==> src/rtl/rf_pkg.sv <==
// Shared types and constants for the register file / operand bypass unit.
package rf_pkg;

  localparam int unsigned XLEN_DEF = 32;
  localparam int unsigned NREG_DEF = 32;

  typedef enum logic [2:0] {
    FWD_RF,
    FWD_WB,
    FWD_MEM,
    FWD_EX,
    FWD_ZERO
  } fwd_src_e;

  // Address width for a register count; never narrower than one bit.
  function automatic int unsigned addr_w(input int unsigned n);
    return (n < 2) ? 1 : $clog2(n);
  endfunction

endpackage

==> src/rtl/rf_fwd_sel.sv <==
// Per-port forwarding source select and load-use hazard detect.
module rf_fwd_sel
  import rf_pkg::*;
#(
  parameter int unsigned AW       = 5,
  parameter bit          ZERO_REG = 1'b1
) (
  input  logic [AW-1:0] rs,
  input  logic          rs_used,
  input  logic          ex_regwrite,
  input  logic          ex_memread,
  input  logic [AW-1:0] ex_rd,
  input  logic          mem_regwrite,
  input  logic [AW-1:0] mem_rd,
  input  logic          wb_regwrite,
  input  logic [AW-1:0] wb_rd,
  output fwd_src_e      src_c,
  output logic          hazard_c
);

  logic ex_hit;
  logic mem_hit;
  logic wb_hit;

  assign ex_hit  = ex_regwrite  && (ex_rd  == rs);
  assign mem_hit = mem_regwrite && (mem_rd == rs);
  assign wb_hit  = wb_regwrite  && (wb_rd  == rs);

  // A load in EX shadows older MEM/WB producers, so it still raises the hazard.
  always_comb begin
    src_c    = FWD_RF;
    hazard_c = 1'b0;
    if (ZERO_REG && (rs == '0)) begin
      src_c = FWD_ZERO;
    end else begin
      if (ex_hit && !ex_memread) begin
        src_c = FWD_EX;
      end else if (mem_hit) begin
        src_c = FWD_MEM;
      end else if (wb_hit) begin
        src_c = FWD_WB;
      end
      hazard_c = rs_used && ex_hit && ex_memread;
    end
  end

endmodule

==> src/rtl/rf_bypass_unit.sv <==
// Register file with EX/MEM/WB operand bypass, load-use interlock and registered operands.
module rf_bypass_unit
  import rf_pkg::*;
#(
  parameter int unsigned XLEN     = XLEN_DEF,
  parameter int unsigned NREG     = NREG_DEF,
  parameter int unsigned NRP      = 2,
  parameter bit          ZERO_REG = 1'b1,
  parameter int unsigned CW       = 16,
  localparam int unsigned AW      = addr_w(NREG)
) (
  input  logic                clk,
  input  logic                reset,
  input  logic                id_valid,
  input  logic [NRP*AW-1:0]   id_rs,
  input  logic [NRP-1:0]      id_rs_used,
  input  logic                flush,
  input  logic                ex_regwrite,
  input  logic                ex_memread,
  input  logic [AW-1:0]       ex_rd,
  input  logic [XLEN-1:0]     ex_result,
  input  logic                mem_regwrite,
  input  logic [AW-1:0]       mem_rd,
  input  logic [XLEN-1:0]     mem_result,
  input  logic                wb_regwrite,
  input  logic [AW-1:0]       wb_rd,
  input  logic [XLEN-1:0]     wb_data,
  output logic                stall,
  output logic                op_valid,
  output logic [NRP*XLEN-1:0] op_data,
  output logic [CW-1:0]       stall_count
);

  logic [XLEN-1:0]     rf [NREG];
  logic [NRP*XLEN-1:0] operand_c;
  logic [NRP-1:0]      hazard_c;
  logic                issue_c;

  for (genvar p = 0; p < NRP; p++) begin : g_port
    logic [AW-1:0]   rs;
    fwd_src_e        src;
    logic [XLEN-1:0] opnd;

    assign rs = id_rs[p*AW +: AW];

    rf_fwd_sel #(
      .AW       (AW),
      .ZERO_REG (ZERO_REG)
    ) u_sel (
      .rs           (rs),
      .rs_used      (id_rs_used[p]),
      .ex_regwrite  (ex_regwrite),
      .ex_memread   (ex_memread),
      .ex_rd        (ex_rd),
      .mem_regwrite (mem_regwrite),
      .mem_rd       (mem_rd),
      .wb_regwrite  (wb_regwrite),
      .wb_rd        (wb_rd),
      .src_c        (src),
      .hazard_c     (hazard_c[p])
    );

    always_comb begin
      opnd = rf[rs];
      case (src)
        FWD_ZERO: opnd = '0;
        FWD_EX:   opnd = ex_result;
        FWD_MEM:  opnd = mem_result;
        FWD_WB:   opnd = wb_data;
        default:  opnd = rf[rs];
      endcase
    end

    assign operand_c[p*XLEN +: XLEN] = opnd;
  end

  // Gated by reset so the hold request drops the instant reset asserts.
  assign stall   = id_valid && (|hazard_c) && !flush && reset;
  assign issue_c = id_valid && !stall && !flush;

  always_ff @(posedge clk or negedge reset) begin
    if (!reset) begin
      for (int i = 0; i < int'(NREG); i++) begin
        rf[i] <= '0;
      end
    end else if (wb_regwrite && !(ZERO_REG && (wb_rd == '0))) begin
      rf[wb_rd] <= wb_data;
    end
  end

  always_ff @(posedge clk or negedge reset) begin
    if (!reset) begin
      op_valid <= 1'b0;
      op_data  <= '0;
    end else if (issue_c) begin
      op_valid <= 1'b1;
      op_data  <= operand_c;
    end else begin
      op_valid <= 1'b0;
    end
  end

  always_ff @(posedge clk or negedge reset) begin
    if (!reset) begin
      stall_count <= '0;
    end else if (stall && (stall_count != '1)) begin
      stall_count <= stall_count + CW'(1);
    end
  end

endmodule

==> config.mk <==
export PLATFORM = ihp-sg13g2
export DESIGN_NAME = rf_bypass_unit
export DESIGN_NICKNAME = d
export VERILOG_FILES = /design/src/rtl/rf_pkg.sv /design/src/rtl/rf_fwd_sel.sv /design/src/rtl/rf_bypass_unit.sv
export SDC_FILE = /design/constraint.sdc
export NUM_CORES = 2
export LEC_CHECK = 0
export BUFFER_PORTS_ARGS = -buffer_cell sg13g2_buf_2
export CELL_PAD_IN_SITES_DETAIL_PLACEMENT = 0
export CELL_PAD_IN_SITES_GLOBAL_PLACEMENT = 1
export CORE_MARGIN = 20
export CORE_UTILIZATION = 40
export CTS_CLUSTER_SIZE = 7
export DETAILED_ROUTE_END_ITERATION = 10
export PLACE_DENSITY_LB_ADDON = 0.05
export SYNTH_ARGS = -nofsm -noshare
export SYNTH_HDL_FRONTEND = slang
export SYNTH_HIERARCHICAL = 1
export SYNTH_SLANG_ARGS = --single-unit
export TNS_END_PERCENT = 50
==> constraint.sdc <==
create_clock -name clk -period 3.15 [get_ports clk]
set_input_delay 0.63 -clock clk [delete_from_list [all_inputs] [get_ports clk]]
set_output_delay 0.63 -clock clk [all_outputs]
set_load 0.005 [all_outputs]
==> run_results.csv <==
group,metric,value,unit
setup_path,r2r_slack,1.78,ns
cells_and_area,fin_util,45.45,%
clock_tree,cts_tree,"built",
clock_tree,cts_root_buffer,"buf_16",
timing,max_slew_margin,74.46,%
cells_and_area,fill_cells,15008,
timing,worst_slack,0.4938,ns
min_path,hold_path.class,"register to register",
cells_and_area,seq_area,0.05257,mm2
die,tap_cells,0,
global_route,grt_max_degree,17,
min_path,holdPathStages,1,
clock_tree,cts_setup_buffers,0,
placement,port_buffers,212,
die,io_pins,213,
global_route,antenna_found_initial,7,
timing,setup_violations,0,
timing,rsz0062_at_grt,"no",
run_status,violations,"max-fanout violations",
cells_and_area,drive_above_1_share,12.75,%
routing,metal2_length,166.3,mm
timing,fin_tns_setup,0,ns
clock_tree,cts_resized,0,
placement,routabilityCongestion,0.5030,
power_and_ir_drop,p_leak,10.12,uW
setup_path,crit_required,3.46,ns
logic_synthesis,synth_cell_types,39,
die,die_x,561.2,um
cells_and_area,nNetsFinal,5528,
logic_synthesis,synth_seq_cells,1073,
logic_synthesis,syn_area,0.1086,mm2
logic_synthesis,synthesis.instances,4542,
die,start_util,40.29,%
setup_path,path_class,"input port to register",
setup_path,path_max_fanout,8,
routing,wl_metal4,9.450,mm
routing,firstDrtPassIters,5,
global_route,grt_pass1_wl,457.4,mm
clock_tree,insertion_delay,0.44,ns
setup_path,r2r_start,"stall_count[0]",
die,rows,137,
die,die_h,561.2,um
cells_and_area,final_cell_count_no_fill,5406,
routing,drc,0,
global_route,grt_pass1_vias,45229,
power_and_ir_drop,p_per_area,352.9,mW/mm2
placement,dpl.cell_count,5192,
cells_and_area,area_delta_synth_final,12.82,%
placement,place_ws,0.03841,ns
die,design.die.area,0.3149,mm2
setup_path,rr_endpoint,"stall_count[5]",
clock_tree,tritoncts.num_buffers,203,
clock_tree,clock_path_buffers,4,
power_and_ir_drop,peakVddDrop,7227,uV
global_route,grt_use_total,13.60,%
setup_path,crit_arrival,2.97,ns
die,core_area,0.2697,mm2
timing,slew_viol_final,0,
min_path,holdPathEnd,"stall_count[2]",
routing,wl_per_cell,62.59,um
clock_tree,ctsHoldBuffers,0,
timing,min_period,2.656,ns
logic_synthesis,synth_nets,4673,
timing,fmax,376.5,MHz
cells_and_area,fin_area,0.1226,mm2
timing,drv_fanout,2,
routing,wl_metal3,162.3,mm
setup_path,reg2reg_depth,5,
clock_tree,clkTransAtPathRegs,0.02,ns
global_route,overflow,0,
placement,dp_hpwl,261.4,mm
clock_tree,clkSinkCount,1073,
logic_synthesis,yosysSeqAreaShare,48.38,%
timing,finalClockSkew,0.01296,ns
logic_synthesis,yosysWarnings,5,
min_path,min_from,"stall_count[2]",
placement,postPlaceCellArea,0.1130,mm2
run_status,run_status,"finished with violations",
clock_tree,htreeDepth,5,
setup_path,startpoint_type,"input port",
timing,min_period_over_period,84.32,%
cells_and_area,multiInputGateArea,0.04992,mm2
routing,viasPerCell,7.913,
routing,ant_nets,0,
routing,wirelength,338.3,mm
setup_path,critical_path.endpoint_type,"register",
routing,vias,42776,
run,cap_violations,0,
timing,hold_viol,0,
logic_synthesis,syn-mean-instance-area,23.92,um2
routing,drt_iter0_drc,2764,
timing,tightest_slew,0.6403,ns
worst max path at each step:
stage | start | endpoint | slack (ns) | depth (start not counted)
2_1_floorplan | id_rs[7] | op_data[41] | 0.94 | 14
3_3_place_gp | wb_rd[2] | op_data[49] | 0.07 | 13
3_5_place_dp | id_rs[8] | op_data[49] | 0.04 | 13
4_1_cts | id_rs[8] | op_data[49] | 0.62 | 13
5_1_grt | id_rs[8] | op_data[49] | 0.44 | 13
6_report | wb_rd[2] | op_data[49] | 0.49 | 13
state kept, by name (all words and copies together), names as in the netlist:
name,cells
rf,992
op_data,64
stall_count,16
op_valid,1
cell families (layout without fill, tap and decap cells):
| logic type | Yosys count | in the layout | synth area share [%] |
|---|---|---|---|
| AO/OA/AOI/OAI | 452 | 452 | 4.602 |
| XOR/XNOR | 42 | 42 | 0.5611 |
| buffers and inverters | 603 | 1463 | 5.673 |
| flip-flops | 1073 | 1073 | 48.38 |
| multiplexers | 1695 | 1695 | 35.07 |
| other | 0 | 4 | 0 |
| AND/OR/NAND/NOR | 677 | 677 | 5.712 |
metrics by stage:
stage | power (uW) | hold WS, ns
after detailed placement | 28840 | 0.2804
after global routing | 44400 | 0.3051
final | 43260 | 0.2823
after global placement | 28850 | 0.2791
after floorplan | 26730 | 0.2736
after CTS | 43180 | 0.2875
synth_stat cells:
master    number  area (um2)
buf_16         2       90.72
a21oi_1       47       426.4
a21oi_2        1       14.52
a22oi_1      203        2202
nor2_2         1       10.89
nand4_1      100        1089
buf_8         37       872.7
nand2_1      130       943.5
mux4_1       368       14020
inv_2          4       29.03
or2_1         57       517.1
buf_4        109        1582
a221oi_1      84        1219
or3_1          4       50.80
o21ai_1       96       870.9
inv_4          1       10.89
buf_2        215        1950
and2_2         1       10.89
dfrbpq_1    1073       52560
nand2b_1      75       680.4
and2_1        36       326.6
nand3b_1       6       76.20
nor3_2         2       32.66
or4_1          6       87.09
nor4_1        10       108.9
nor4_2         4       87.09
nor3_1        22       199.6
mux2_1      1327       24080
and3_1         4       50.80
xnor2_1       11       159.7
inv_1         43       234.1
nor2_1        52       377.4
nand3_1      119        1080
and4_1         7       101.6
nor2b_1       40       362.9
a21o_1        21       266.7
buf_1        192        1393
and3_2         1       12.70
xor2_1        31       450.0
cells in the final DEF (no fill, tap or decap), types with 21 or more instances in the layout:
master	Yosys	layout
a22oi_1	203	203
mux2_1	1327	1327
nor2_1	52	52
xor2_1	31	31
nand2_1	130	130
a221oi_1	84	84
nand3_1	119	119
and2_1	36	36
dfrbpq_1	1073	1073
buf_8	37	21
buf_2	215	373
inv_1	43	43
nor3_1	22	22
nand4_1	100	100
o21ai_1	96	96
nand2b_1	75	75
buf_4	109	70
buf_16	2	210
or2_1	57	57
mux4_1	368	368
a21o_1	21	21
nor2b_1	40	40
a21oi_1	47	47
buf_1	192	741
where the power goes:
| part | internal [uW] | switching, uW | total, uW |
|---|---|---|---|
| clock | 9690 | 4770 | 14500 |
| combinational | 3190 | 2280 | 5470 |
| sequential | 21900 | 1420 | 23300 |
critical path, cell delays in order:
cell     delay [ns]
buf_2          0.11
xor2_1         0.12
nor4_2         0.15
and4_1         0.18
a21o_1         0.23
buf_8          0.17
nor2b_1        0.24
buf_2          0.31
buf_1          0.28
a22oi_1        0.17
inv_1          0.10
a22oi_1        0.16
nand3_1        0.09
per-layer routing:
layer | GRT usage (%) | part of all wire (%) | up-vias
Metal1 | - | - | 20074
Metal2 | 31.13 | 49 | 21663
Metal3 | 23.62 | 48 | 1021
Metal4 | 0.2301 | 2.8 | 18
Metal5 | 0.01825 | 0.080 | -
cell type report:
class	count	share of cell area (%)
diodes	4	0.01776
clock buffers	210	7.771
inverters	48	0.2235
multi-input cells	2866	40.73
flip-flops and latches	1073	42.88
repair buffers	1205	8.381
Power figures use the tool's default switching activity.
